==> src/rtl/wdt_pkg.sv <==
// Shared register map and bit positions for the parametrised watchdog.
// Purely declarative; imported by the watchdog top and its sub-modules.
package wdt_pkg;

  localparam logic [2:0] ADDR_STATUS  = 3'd0;
  localparam logic [2:0] ADDR_CONTROL = 3'd1;
  localparam logic [2:0] ADDR_PERIODL = 3'd2;
  localparam logic [2:0] ADDR_PERIODH = 3'd3;
  localparam logic [2:0] ADDR_SNAPL   = 3'd4;
  localparam logic [2:0] ADDR_SNAPH   = 3'd5;
  localparam logic [2:0] ADDR_PRETHR  = 3'd6;

  localparam int STAT_TO  = 0;
  localparam int STAT_RUN = 1;
  localparam int STAT_PTO = 2;

  localparam int CTRL_ITO   = 0;
  localparam int CTRL_PIE   = 1;
  localparam int CTRL_START = 2;
  localparam int CTRL_STOP  = 3;

  // Field order matches the STATUS read layout (TO in bit 0).
  typedef struct packed {
    logic pto;
    logic run;
    logic to;
  } status_t;

endpackage

==> src/rtl/wdt_reset_stretcher.sv <==
// Stretches a one-cycle trigger into a RST_PULSE-cycle pulse; a retrigger reloads.
// Latency: pulse rises the cycle after trigger; no backpressure.
module wdt_reset_stretcher #(
  parameter int RST_PULSE = 2
) (
  input  logic clk,
  input  logic reset_n,
  input  logic trigger,
  output logic pulse
);

  localparam int CW = $clog2(RST_PULSE + 1);
  localparam logic [CW-1:0] LOAD = CW'(RST_PULSE);

  logic [CW-1:0] r_cnt;

  always_ff @(posedge clk or negedge reset_n) begin
    if (!reset_n) begin
      r_cnt <= '0;
    end else if (trigger) begin
      r_cnt <= LOAD;
    end else if (r_cnt != '0) begin
      r_cnt <= r_cnt - CW'(1);
    end
  end

  assign pulse = (r_cnt != '0);

endmodule

==> src/rtl/wdt_timer_param.sv <==
// Avalon-MM watchdog: reloadable down-counter, pre-timeout IRQ, snapshot, stretched reset request.
// Latency: reads registered with 1 cycle, no wait states; writes always accepted (no backpressure).
module wdt_timer_param
  import wdt_pkg::*;
#(
  parameter int          COUNT_W        = 29,
  parameter logic [31:0] DEFAULT_PERIOD = 32'h1DCD64FF,
  parameter bit          ALLOW_STOP     = 1'b0,
  parameter int          RST_PULSE      = 2
) (
  input  logic        clk,
  input  logic        reset_n,
  input  logic [2:0]  address,
  input  logic        chipselect,
  input  logic        write_n,
  input  logic [15:0] writedata,
  output logic [15:0] readdata,
  output logic        irq,
  output logic        resetrequest
);

  localparam logic [COUNT_W-1:0] P_DEF = DEFAULT_PERIOD[COUNT_W-1:0];

  logic [COUNT_W-1:0] r_count;
  logic [COUNT_W-1:0] r_period;
  logic [COUNT_W-1:0] r_snap;
  logic [15:0]        r_prethr;
  status_t            r_status;
  logic               r_ito;
  logic               r_pie;
  logic               r_force_reload;
  logic               r_zero_d1;
  logic               r_pre_d1;

  logic               w_wr;
  logic               w_wr_status;
  logic               w_wr_control;
  logic               w_wr_periodl;
  logic               w_wr_periodh;
  logic               w_wr_snapl;
  logic               w_wr_prethr;
  logic               w_zero;
  logic               w_pre_cmp;
  logic               w_timeout_event;
  logic               w_pre_event;
  logic [31:0]        w_period_ext;
  logic [31:0]        w_snap_ext;
  logic [15:0]        w_rd_mux;

  assign w_wr         = chipselect & ~write_n;
  assign w_wr_status  = w_wr && (address == ADDR_STATUS);
  assign w_wr_control = w_wr && (address == ADDR_CONTROL);
  assign w_wr_periodl = w_wr && (address == ADDR_PERIODL);
  assign w_wr_periodh = w_wr && (address == ADDR_PERIODH);
  assign w_wr_snapl   = w_wr && (address == ADDR_SNAPL);
  assign w_wr_prethr  = w_wr && (address == ADDR_PRETHR);

  // Events are edge-qualified so a counter parked at 0 or at the threshold fires once.
  assign w_zero          = (r_count == '0);
  assign w_timeout_event = w_zero & ~r_zero_d1;
  assign w_pre_cmp       = r_status.run && (r_prethr != 16'd0) &&
                           (r_count == {{(COUNT_W-16){1'b0}}, r_prethr});
  assign w_pre_event     = w_pre_cmp & ~r_pre_d1;

  always_ff @(posedge clk or negedge reset_n) begin
    if (!reset_n) begin
      r_period       <= P_DEF;
      r_force_reload <= 1'b0;
      r_prethr       <= 16'd0;
    end else begin
      r_force_reload <= w_wr_periodl | w_wr_periodh;
      if (w_wr_periodl) r_period[15:0] <= writedata;
      if (w_wr_periodh) r_period[COUNT_W-1:16] <= writedata[COUNT_W-17:0];
      if (w_wr_prethr)  r_prethr <= writedata;
    end
  end

  // Kick reloads from the already-updated PERIOD, independent of RUN.
  always_ff @(posedge clk or negedge reset_n) begin
    if (!reset_n) begin
      r_count <= P_DEF;
    end else if (r_force_reload) begin
      r_count <= r_period;
    end else if (r_status.run) begin
      if (w_zero) r_count <= r_period;
      else        r_count <= r_count - COUNT_W'(1);
    end
  end

  always_ff @(posedge clk or negedge reset_n) begin
    if (!reset_n) begin
      r_zero_d1 <= 1'b0;
      r_pre_d1  <= 1'b0;
      r_snap    <= '0;
    end else begin
      r_zero_d1 <= w_zero;
      r_pre_d1  <= w_pre_cmp;
      if (w_wr_snapl) r_snap <= r_count;
    end
  end

  always_ff @(posedge clk or negedge reset_n) begin
    if (!reset_n) begin
      r_status <= '0;
      r_ito    <= 1'b0;
      r_pie    <= 1'b0;
    end else begin
      if (w_timeout_event)  r_status.to <= 1'b1;
      else if (w_wr_status) r_status.to <= 1'b0;

      if (w_pre_event)      r_status.pto <= 1'b1;
      else if (w_wr_status) r_status.pto <= 1'b0;

      if (w_wr_control) begin
        r_ito <= writedata[CTRL_ITO];
        r_pie <= writedata[CTRL_PIE];
        if (writedata[CTRL_START])
          r_status.run <= 1'b1;
        else if (writedata[CTRL_STOP] && ALLOW_STOP)
          r_status.run <= 1'b0;
      end
    end
  end

  assign w_period_ext = 32'(r_period);
  assign w_snap_ext   = 32'(r_snap);

  always_comb begin
    w_rd_mux = 16'd0;
    case (address)
      ADDR_STATUS:  w_rd_mux = {13'd0, r_status};
      ADDR_CONTROL: w_rd_mux = {14'd0, r_pie, r_ito};
      ADDR_PERIODL: w_rd_mux = w_period_ext[15:0];
      ADDR_PERIODH: w_rd_mux = w_period_ext[31:16];
      ADDR_SNAPL:   w_rd_mux = w_snap_ext[15:0];
      ADDR_SNAPH:   w_rd_mux = w_snap_ext[31:16];
      ADDR_PRETHR:  w_rd_mux = r_prethr;
      default:      w_rd_mux = 16'd0;
    endcase
  end

  always_ff @(posedge clk or negedge reset_n) begin
    if (!reset_n) readdata <= 16'd0;
    else          readdata <= w_rd_mux;
  end

  assign irq = (r_status.to & r_ito) | (r_status.pto & r_pie);

  wdt_reset_stretcher #(
    .RST_PULSE (RST_PULSE)
  ) u_stretch (
    .clk     (clk),
    .reset_n (reset_n),
    .trigger (w_timeout_event),
    .pulse   (resetrequest)
  );

endmodule

==> config.mk <==
export PLATFORM = asap7
export DESIGN_NAME = wdt_timer_param
export DESIGN_NICKNAME = d
export VERILOG_FILES = /design/src/rtl/wdt_pkg.sv /design/src/rtl/wdt_reset_stretcher.sv /design/src/rtl/wdt_timer_param.sv
export SDC_FILE = /design/constraint.sdc
export NUM_CORES = 1
export LEC_CHECK = 0
export BUFFER_PORTS_ARGS = -buffer_cell BUFx2_ASAP7_75t_R
export CORE_MARGIN = 0.75
export CORE_UTILIZATION = 41
export CORNER = TC
export CTS_CLUSTER_SIZE = 20
export DETAILED_ROUTE_END_ITERATION = 7
export GPL_TIMING_DRIVEN = 0
export MAX_ROUTING_LAYER = M5
export SYNTH_ARGS = -nofsm -noshare
export SYNTH_HDL_FRONTEND = slang
export SYNTH_SLANG_ARGS = --single-unit
==> constraint.sdc <==
# times in ps, capacitances in fF
create_clock -name clk -period 430 [get_ports clk]
set_input_delay 0 -clock clk [delete_from_list [all_inputs] [get_ports clk]]
set_output_delay 0 -clock clk [all_outputs]
set_load 5 [all_outputs]
Word-level counts from Yosys, hierarchy flattened. Cells that the tools add are included.

Register bits: 129. Word-level logic and storage cells: 60. Bits of input ports: 23. Output and inout bits: 18.

Mux-type cells: 9. Add/sub/neg operators: 2. Eq/ne operators: 7. Reductions and logical operators: 17. Bitwise logic cells: 10.

Operators with widths (number): $pmux W16 S7 (1); $mux W29 (3); $eq A29 B16 Y1 (1); $logic_not A29 Y1 (1); $sub A29 B1 Y29 const B (1); $reduce_bool A16 Y1 (1); $reduce_bool A2 Y1 (5); $eq A3 B3 Y1 const B (3); $logic_and A1 B1 Y1 (8); $eq A3 B2 Y1 const B (2); $and A1 B1 Y1 (5); $mux W2 (2); $eq A3 B1 Y1 const B (1); $logic_not A3 Y1 (1); $mux W1 (3); $not A1 Y1 (3); $or A1 B1 Y1 (2); $reduce_and A2 Y1 (1); $sub A2 B1 Y2 const B (1).

Depth between registers and ports, before layout. Gate-level depths: netlist of the first run.

Depth in word-level cells: 5. Depth in mapped cells: 9. Depth with buffers taken out: 6.

Modules after synthesis. From an unflattened synthesis of the first run, not the netlist that was laid out.

Cells, all modules: 706. Area, all modules: 105.122 µm².

Modules (own cells, without submodules): wdt_timer_param (times used 1, area an instance 103.897 µm², sequential area each 48.143 µm², cells each 698); wdt_reset_stretcher (times used 1, area an instance 1.225 µm², sequential area each 0.758 µm², cells each 8).

Worst setup path before layout of the first run. Ideal clock, no wire load.

Path type: register to register. From: register r_count[5]. To: register r_count[25]. Setup time: 19.7 ps. Arrival time: 273.8 ps. Cell stages (with the launch flop): 7. Clock period less this slack: 293.5 ps. Path buffers: 1. Slack: 136.5 ps. Data required time: 410.3 ps. Cell sequence: DFFASRHQNx1 > AND5x2 > AND3x2 > AO31x2 > BUFx3 > OA31x2 > AND3x2.

Cells in the longest elaborated chain, start to end: 4. Elaborated cells on any way between the ends: 5. Classes of those cells: 1 x add/sub; 3 x mux; 1 x reduce/logical.

RTL lines: start, declared (line wdt_timer_param.sv:24) `logic [COUNT_W-1:0] r_count;`; start signal, assigned (line wdt_timer_param.sv:83) `r_count <= r_period;`; start signal, assigned (line wdt_timer_param.sv:85) `if (w_zero) r_count <= r_period;`; start signal, assigned (line wdt_timer_param.sv:86) `else r_count <= r_count - COUNT_W'(1);`; $sub A29 B1 Y29 or $logic_not A29 Y1 (tied branches) (line wdt_timer_param.sv:86, wdt_timer_param.sv:59); $mux W29 * (line wdt_timer_param.sv:85); $mux W29 * (line wdt_timer_param.sv:84) `end else if (r_status.run) begin`; $mux W29 * (line wdt_timer_param.sv:82) `end else if (r_force_reload) begin`.

Mark *: on every way between the ends. The rest lies on a longest branch, timed or not. The select of a mux whose other input is x is not followed. A chain may end at the register's enable or synchronous reset.

Worst setup path after layout of the first run.
From: register r_count[2]. To: register r_count[18].

Same word-level chain as after synthesis.

==> impl_metrics.yaml, run 1 <==
outcome:
  status: "finished, final reports clean"
power:
  p_per_area_nw_per_um2: 9539
  vdd_ir_drop_max_mv: 3.905
  leakage_uw: 0.09676
  total_power_uw: 1268
placement:
  place_area_um2: 120.6
  port_buffers: 38
  dp_cells: 1018
  hpwl_um: 2224
  gp_congestion: 0.7071
clock_tree:
  cts.sinks: 129
  insertion_delay_ps: 87
  clk_path_buf_depth: 2
  clk_pin_slew_ps: 19
  cts_tree: "done"
  cts_buffers: 17
  htreeDepth: 4
  root_buffer: "BUFx4"
  ctsResizeCount: 0
die:
  initial_utilization: 0.4180
  io-pin-count: 41
  rows: 59
  coreArea_um2: 258.1
  dieWidth_um: 17.72
  die_h_um: 17.72
  die_area_um2: 314.0
job:
  timing.max_cap.violations: 0
yosys:
  synth_cells: 732
  synth_comb_area_leader: "simple AND/OR/NAND/NOR gates"
  syn_area_um2: 107.9
  synthXorXnorAreaFrac: 0.01635
  yosys_warnings: 1
  ys_types: 47
  synth_compound_area_frac: 0.2227
  synth_seq_cells: 129
  async_flop_share: 1.000
  synthAdderAreaFrac: 0
  ys.flop_type: "DFFASRHQNx1"
  yosysSeqAreaShare: 0.4533
  synth-simple-area-share: 0.2314
  syn-mean-instance-area_um2: 0.1474
sta:
  fin_crit_ps: 336.0
  max-slew-margin-rel: 0.3900
  drv_slew: 0
  finalSetupViolCount: 0
  grt_setup_unrepaired: "false"
  fin_worst_skew_ps: 7.110
  final.setup.tns_ps: 0
  tightest_slew_ps: 195.2
  finalHoldViolations: 0
  period_share: 0.7814
  clock.fmax_mhz: 2976
grt:
  grt_pass1_wl_um: 4442
  grt.total_usage: 0.1515
  grt_pass1_vias: 7408
  grt_max_degree: 56
  grt-ovfl-total: 0
drt:
  m3_length_um: 1502
  routed-wl-m4_um: 271
  routed_via_density: 7.393
  num_vias: 8487
  wirelength_um: 3026
  highest_layer: "M5"
  route.detailed.drc: 0
  drtIter0Drc: 254
  drtPass1Iterations: 4
  m2Wirelength_um: 1205
  detail_route.wl_per_cell_um: 2.636
  ant_nets: 0
worst_setup_path:
  critPathLaunchType: "flip-flop"
  required_ps: 506
  cp-end-kind: "flip-flop"
  worstRegToRegCells: 6
  path_class: "reg -> reg"
  r2r-end: "r_count[18]$_DFFE_PN1P_"
  r2r_slack_ps: 94
  worstPathArrival_ps: 412
  r2r-start: "r_count[2]$_DFFE_PN1P_"
  crit_fanout: 10
layout:
  final_nets: 1041
  finalNonFillerCells: 1148
  drive_above_1_share: 0.3893
  area_delta_synth_final_pct: 23.21
  fillers: 1384
  diodes: 0
  final_util: 0.5150
  final_cell_area_um2: 132.9
min_path:
  hold_class: "in -> async"
[layout by cell type (no fill, tap or decap), drive strengths merged, types with 2 or more instances in the layout]
cell type,instances
OA222,4
OA211,17
XNOR2,11
TIEHI,129
AND3,21
OR4,11
AO221,9
NOR3,3
OA22,4
AO22,2
OR2,7
AO32,6
OR3,33
BUF,207
AOI211,6
NOR2,12
INV,87
OAI22,14
OA31,2
AO21,28
OR5,2
OA21,82
AOI22,7
AND2,33
AOI21,12
NAND3,5
AND5,20
OAI21,11
DFFASRHQN,129
CKINVDC,2
NAND2,91
AND4,21
[layer usage]
layer | vias up | global-route usage
M7 | - | -
M6 | 0 | -
M5 | 0 | 0.02058
M4 | 50 | 0.02222
M3 | 574 | 0.2355
M2 | 4847 | 0.2891
M1 | 3016 | -
[where the power goes]
part / total [uW] / internal [uW] / switching (uW)
Sequential: 532 / 434 / 97.8
Combinational: 389 / 207 / 183
Clock: 347 / 180 / 167
Total: 1270 / 820 / 447
[final cells by class]
type,instances,area (um2),share of cell area
multi-input combinational,476,50.75,0.3819
sequential,129,48.90,0.3679
timing repair buffer,139,10.89,0.08194
tie,129,5.642,0.04245
buffer,51,4.841,0.03642
tap,118,3.441,0.02589
clock buffer,17,3.368,0.02534
inverter,75,3.339,0.02512
clock inverter,14,1.735,0.01305
[registers in the layout (all words and copies together) (netlist names), 2 cells and up]
register         count
r_count             29
r_period            29
r_snap              29
r_prethr            16
readdata            16
r_status             3
u_stretch.r_cnt      2
[kinds of logic (layout without fill, tap and decap cells)]
logic type / after synthesis / count (layout)
DFF: 129 / 129
other: 1 / 129
and+or+nand+nor: 259 / 259
buffers and inverters: 126 / 296
AOI/OAI and AO/OA: 206 / 206
xor gates and xnor gates: 11 / 11
[worst max-delay path by stage]
stage	from	endpoint
after floorplan	r_count[5]$_DFFE_PN1P_	r_count[25]$_DFFE_PN0P_
after global placement	reset_n	r_count[14]$_DFFE_PN1P_
after detailed placement	r_count[2]$_DFFE_PN1P_	r_count[19]$_DFFE_PN1P_
after CTS	r_count[2]$_DFFE_PN1P_	r_count[18]$_DFFE_PN1P_
after global routing	r_count[2]$_DFFE_PN1P_	r_count[18]$_DFFE_PN1P_
final	r_count[2]$_DFFE_PN1P_	r_count[18]$_DFFE_PN1P_
[cell usage after synthesis (all sizes together) (12+ instances only)]
cell	count	area share
INV	75	0.031
OAI22	14	0.019
OA21	82	0.078
OR3	33	0.027
AO21	28	0.023
DFFASRHQN	129	0.45
AND2	33	0.027
NOR2	12	0.0097
AND5	20	0.023
AND3	21	0.019
NAND2	91	0.074
AOI21	12	0.013
AND4	21	0.021
OA211	17	0.018
BUF	51	0.045
[through the flow]
stage | hold WS (ps) | setup slack, ps
final | 2.255 | 94.00
after detailed placement | 19.30 | 104.4
after global routing | 1.792 | 88.24
after CTS | 0.3825 | 98.59
after floorplan | -26.67 | 136.5
after global placement | 29.37 | 52.93
[worst max-delay path, cell delays in order (launching register included)]
cell and delay (ps):
DFFASRHQNx1 91, AND3x2 51, BUFx4f 32, NAND3x1 24, OR3x1 41, OR5x1 48
OA211x2 36
[timing repair]
item,in CTS,in global routing
hold buffers,98,1
endpoints found under the hold margin,203,1
setup buffers,0,0
Power figures use the tool's default switching activity.
==> run 2, diff against run 1 <==
--- a/config.mk
+++ b/config.mk
@@ -5,6 +5,7 @@
 export SDC_FILE = /design/constraint.sdc
 export NUM_CORES = 1
 export LEC_CHECK = 0
+export ABC_AREA = 1
 export BUFFER_PORTS_ARGS = -buffer_cell BUFx2_ASAP7_75t_R
 export CORE_MARGIN = 0.75
 export CORE_UTILIZATION = 41
==> constraint.sdc (replaced) <==
# times in ps, capacitances in fF
create_clock -name clk -period 289 [get_ports clk]
set_input_delay 0 -clock clk [delete_from_list [all_inputs] [get_ports clk]]
set_output_delay 0 -clock clk [all_outputs]
set_load 5 [all_outputs]
==> impl_metrics.yaml, run 2 <==
drt:
  wirelength_um: 2951
  route.detailed.drc: 0
  drtPass1Iterations: 6
  num_vias: 8403
  drtIter0Drc: 138
  routed_via_density: 6.570
  m2Wirelength_um: 1130
  ant_nets: 0
  routed-wl-m4_um: 294
  m3_length_um: 1487
  detail_route.wl_per_cell_um: 2.307
die:
  io-pin-count: 41
  die_h_um: 17.77
  initial_utilization: 0.4120
  dieWidth_um: 17.77
  die_area_um2: 315.6
  coreArea_um2: 263.3
  rows: 60
grt:
  grt.total_usage: 0.1474
  grt_max_degree: 37
  grt_pass1_vias: 7381
  grt-ovfl-total: 0
  grt_pass1_wl_um: 4325
yosys:
  synth_cells: 799
  ys_top_cells_by_count: "133 x INVx1, 129 x DFFASRHQNx1, 111 x NOR2x1"
  yosysMostFrequentCell: "INVx1"
  syn-mean-instance-area_um2: 0.1358
  async_flop_share: 1.000
  synth_seq_cells: 129
  synth.area.top_cells: "DFFASRHQNx1 45%, NOR2x1 9.0%, AO21x1 7.0%, OAI21x1 6.7%, NAND2x1 6.0%"
  ys_types: 31
  synth_area_leader_cell: "DFFASRHQNx1"
  yosysSeqAreaShare: 0.4508
  yosys_warnings: 1
  synth_top_cell_area_share: 0.4508
  syn_area_um2: 108.5
  ys.flop_type: "DFFASRHQNx1"
layout:
  top_regs: "r_count: 29 flops, r_period: 29 flops, r_snap: 29 flops"
  final_nets: 1169
  area_delta_synth_final_pct: 31.95
  final_cell_mix: "163 x BUFx2, 129 x INVx1, 129 x DFFASRHQNx1, 129 x TIEHIx1, 100 x NOR2x1"
  drive_above_1_share: 0.3167
  mostFrequentLayoutCell: "BUFx2"
  finalNonFillerCells: 1279
  diodes: 0
min_path:
  hold_class: "in -> reg"
  min_delay_worst_endpoint: "r_period[13]$_DFFE_PN1P_"
  holdPathStages: 6
  min_from: "writedata[13]"
power:
  total_power_uw: 2560
  leakage_uw: 0.1044
  vdd_ir_drop_max_mv: 5.940
  p_per_area_nw_per_um2: 17890
sta:
  max-slew-margin-rel: 0.3841
  drv_slew: 0
  finalHoldViolations: 0
  fin_crit_ps: 299.6
  grt_setup_unrepaired: "true"
  period_share: 1.037
  fin_worst_skew_ps: 6.196
  clock.fmax_mhz: 3338
  tightest_slew_ps: 197.1
  finalSetupViolCount: 26
  final.setup.tns_ps: -161.0
  final.setup.worst_slack_ps: -10.58
worst_setup_path:
  critPathMaxStageDelay_ps: 87
  cp-end-kind: "flip-flop"
  r2r-end: "r_count[7]$_DFFE_PN1P_"
  worstPathArrival_ps: 364
  r2r_slack_ps: -11
  worstPathCellList: "AND2x2 -> INVx2 -> BUFx2 -> OAI21x1 -> OAI21x1"
  cpMaxStageDelayCell: "DFFASRHQNx1"
  worstRegToRegCells: 5
  cp_common_cell: "OAI21x1"
  r2r-start: "r_force_reload$_DFF_PN0_"
  critPathLaunchType: "flip-flop"
  path_class: "reg -> reg"
  crit_fanout: 10
  cp-startpoint: "r_force_reload$_DFF_PN0_"
  required_ps: 354
placement:
  gp_congestion: 0.6772
  hpwl_um: 2037
  pre_cts_slack_ps: -50.20
  dp_cells: 1090
  port_buffers: 40
clock_tree:
  clk_path_buf_depth: 2
  insertion_delay_ps: 87
  clk_pin_slew_ps: 17
  cts_tree: "done"
  cts.sinks: 129
  cts_buffers: 17
  htreeDepth: 4
  root_buffer: "BUFx4"
outcome:
  violations: "setup timing"
  status: "finished with violations"
job:
  timing.max_cap.violations: 0
==> run 2: routing by layer <==
| metal | up-vias | global-route usage | part of all wire |
|---|---|---|---|
| M6 | 0 | - | 0 |
| M5 | 0 | 0.01887 | 0.013 |
| M4 | 51 | 0.03014 | 0.10 |
| M1 | 3090 | - | - |
| M7 | - | - | 0 |
| M3 | 539 | 0.2308 | 0.50 |
| M2 | 4723 | 0.2725 | 0.38 |
==> run 2: worst max-delay path by stage <==
stage,to,depth (start not counted)
floorplan,r_count[0]$_DFFE_PN1P_,9
global placement,r_count[4]$_DFFE_PN1P_,1
detailed placement,r_count[7]$_DFFE_PN1P_,9
CTS,r_count[7]$_DFFE_PN1P_,11
global route,r_count[17]$_DFFE_PN0P_,12
finish,r_count[7]$_DFFE_PN1P_,5
==> run 2: layout make-up <==
type | instances | area [um2]
Clock inverter | 15 | 2.362
Sequential cell | 129 | 48.90
Inverter | 135 | 6.022
Clock buffer | 17 | 3.368
Fill cell | 1419 | 120.2
Tap cell | 120 | 3.499
Timing Repair Buffer | 200 | 17.39
Tie cell | 129 | 5.642
Buffer | 35 | 3.660
Multi-Input combinational cell | 499 | 52.28
==> run 2: worst max-delay path, delay by kind of cell, from the launching register on <==
family	cells	cell delay, ps
buf+inv	2	98
flops	1	87
simple gates	1	42
compound gates	2	41
==> run 2: report_power, final <==
group          total [uW]  internal [uW]  switching [uW]
Combinational        1200            558             644
Sequential            821            684             136
Clock                 538            273             266
==> run 2: what timing repair did <==
| item | in CTS | in global routing |
|---|---|---|
| gates cloned | 3 | 2 |
| hold endpoints to repair | 146 | 0 |
| setup buffers | 39 | 13 |
| hold buffers | 101 | 0 |
| gates resized for setup | 33 | 23 |
| endpoints found under the setup margin | 29 | 29 |
| pin swaps | 19 | 19 |
==> run 2: kinds of logic after synthesis <==
group | after synthesis | share of synthesized area
AO/OA/AOI/OAI | 194 | 0.1883
XOR/XNOR | 25 | 0.03710
buffers and inverters | 170 | 0.08172
flip-flops | 129 | 0.4508
other | 1 | 0.0004032
AND/OR/NAND/NOR | 280 | 0.2417
==> run 2: stage by stage <==
stage | utilization | cell area, um2 | hold slack, ps
6_report | 0.5436 | 143.1 | 3.476
5_1_grt | 0.5436 | 143.1 | 1.154
4_1_cts | 0.5332 | 140.4 | 1.071
3_5_place_dp | 0.4627 | 121.8 | 21.51
3_3_place_gp | 0.4585 | 120.7 | 26.06
2_1_floorplan | - | 114.3 | -26.67
==> run 3, diff against run 2 <==
--- a/config.mk
+++ b/config.mk
@@ -14,6 +14,7 @@
 export DETAILED_ROUTE_END_ITERATION = 7
 export GPL_TIMING_DRIVEN = 0
 export MAX_ROUTING_LAYER = M5
+export SETUP_SLACK_MARGIN = 50.0
 export SYNTH_ARGS = -nofsm -noshare
 export SYNTH_HDL_FRONTEND = slang
 export SYNTH_SLANG_ARGS = --single-unit
==> impl_metrics.yaml, run 3 (same netlist as run 2, synthesis figures left out) <==
worst_setup_path:
  r2r-start: "r_count[3]$_DFFE_PN1P_"
  critPathLaunchType: "flip-flop"
  r2r_slack_ps: -12
  r2r-end: "r_count[18]$_DFFE_PN1P_"
  required_ps: 354
  path_class: "reg -> reg"
  crit_fanout: 5
  worstPathArrival_ps: 365
  worstRegToRegCells: 9
  cp-end-kind: "flip-flop"
placement:
  port_buffers: 40
  pre_cts_slack_ps: -53.48
  place_area_um2: 121.7
  hpwl_um: 2015
  gp_congestion: 0.6650
drt:
  num_vias: 8495
  routed-wl-m4_um: 237
  detail_route.wl_per_cell_um: 2.289
  drtPass1Iterations: 3
  routed_via_density: 6.632
  route.detailed.drc: 0
  ant_nets: 0
  wirelength_um: 2932
  m3_length_um: 1499
  drtIter0Drc: 149
  m2Wirelength_um: 1157
sta:
  final.setup.tns_ps: -186.9
  max-slew-margin-rel: 0.6527
  fin_hold_ws_ps: 4.059
  finalHoldViolations: 0
  tightest_slew_ps: 111.1
  period_share: 1.040
  grt_setup_unrepaired: "true"
  fin_worst_skew_ps: 6.117
  drv_slew: 0
  clock.fmax_mhz: 3326
  finalSetupViolCount: 29
  fin_crit_ps: 300.7
  final.setup.worst_slack_ps: -11.67
grt:
  grt_max_degree: 52
  grt.total_usage: 0.1484
  grt_pass1_wl_um: 4354
  grt-ovfl-total: 0
  grt_pass1_vias: 7621
outcome:
  status: "finished with violations"
  violations: "setup timing"
power:
  p_per_area_nw_per_um2: 18160
  p_seq_frac: 0.315
  clockPowerShare: 0.211
  leakage_uw: 0.1058
  p_int_uw: 1567
  p_comb_frac: 0.474
  vdd_ir_drop_max_mv: 8.165
  p_switching_uw: 1029
  p_sw_frac: 0.3962
layout:
  drive_above_1_share: 0.3256
  diodes: 0
  top_regs: "r_count: 29 flops, r_period: 29 flops, r_snap: 29 flops"
  mostFrequentLayoutCell: "BUFx2"
  area_delta_synth_final_pct: 31.77
  final_nets: 1172
  final_cell_mix: "163 x BUFx2, 129 x DFFASRHQNx1, 129 x TIEHIx1, 124 x INVx1, 98 x NOR2x1"
  seqCellArea_um2: 48.90
  final_cell_area_um2: 142.9
  fillers: 1498
  multiInputGateArea_um2: 52.40
die:
  io-pin-count: 41
  die_h_um: 17.77
  rows: 60
  die_area_um2: 315.6
  initial_utilization: 0.4120
  coreArea_um2: 263.3
  dieWidth_um: 17.77
clock_tree:
  clk_pin_slew_ps: 15
  cts_tree: "done"
  insertion_delay_ps: 86
  cts_buffers: 17
  htreeDepth: 4
  root_buffer: "BUFx4"
  cts.sinks: 129
  clk_path_buf_depth: 2
min_path:
  hold_class: "in -> async"
job:
  timing.max_cap.violations: 0
[run 3: power groups by stage]
stage	Clock (uW)	Sequential [uW]	Combinational, uW
6_report	547	818	1230
5_1_grt	567	827	1280
4_1_cts	548	819	1170
3_5_place_dp	0	852	956
3_3_place_gp	0	853	949
2_1_floorplan	0	823	824
[run 3: worst max path at each step]
stage	startpoint	endpoint	slack, ps
floorplan	r_count[3]$_DFFE_PN1P_	r_count[0]$_DFFE_PN1P_	-11
finish	r_count[3]$_DFFE_PN1P_	r_count[18]$_DFFE_PN1P_	-12
CTS	r_count[3]$_DFFE_PN1P_	r_count[4]$_DFFE_PN1P_	-6
detailed placement	r_count[3]$_DFFE_PN1P_	r_count[7]$_DFFE_PN1P_	-53
global route	r_count[3]$_DFFE_PN1P_	r_count[18]$_DFFE_PN1P_	-18
global placement	reset_n	r_period[14]$_DFFE_PN1P_	-101
[run 3: area by class of cell]
class	count	share of cell area
timing repair buffer	203	0.1223
tie	129	0.03947
clock inverter	10	0.006426
sequential	129	0.3421
clock buffer	21	0.02836
multi-input combinational	499	0.3666
tap	120	0.02448
buffer	35	0.02734
inverter	135	0.04294
[run 3: critical path, cell delays in order (launching register included)]
cell,delay (ps)
DFFASRHQNx1,69
NAND2x1,27
NOR2x2,25
NAND3x2,28
NOR3x1,20
AOI21x1,21
BUFx6f,32
BUFx12f,22
OAI21x1,16
OAI21x1,17
[run 3: through the flow]
| step | utilization | total power, uW | instances |
|---|---|---|---|
| final | 0.5429 | 2596 | 1281 |
| after global routing | 0.5429 | 2670 | 1281 |
| after CTS | 0.5354 | 2539 | 1271 |
| after detailed placement | 0.4623 | 1808 | 1089 |
| after global placement | 0.4589 | 1802 | 1087 |
| after floorplan | - | 1647 | 927 |
[run 3: what timing repair did]
item,in CTS,in global routing
pin swaps,36,18
resized for setup,54,17
hold endpoints to repair,131,32
gates cloned,5,0
hold buffers,100,2
setup buffers,46,9
endpoints found under the setup margin,35,40
[run 3: per-layer routing]
metal	GRT usage	vias up	share of wire
M7	-	-	0
M6	-	0	0
M5	0.01874	0	0.013
M4	0.02399	50	0.081
M3	0.2400	507	0.51
M2	0.2716	4842	0.39
M1	-	3096	-
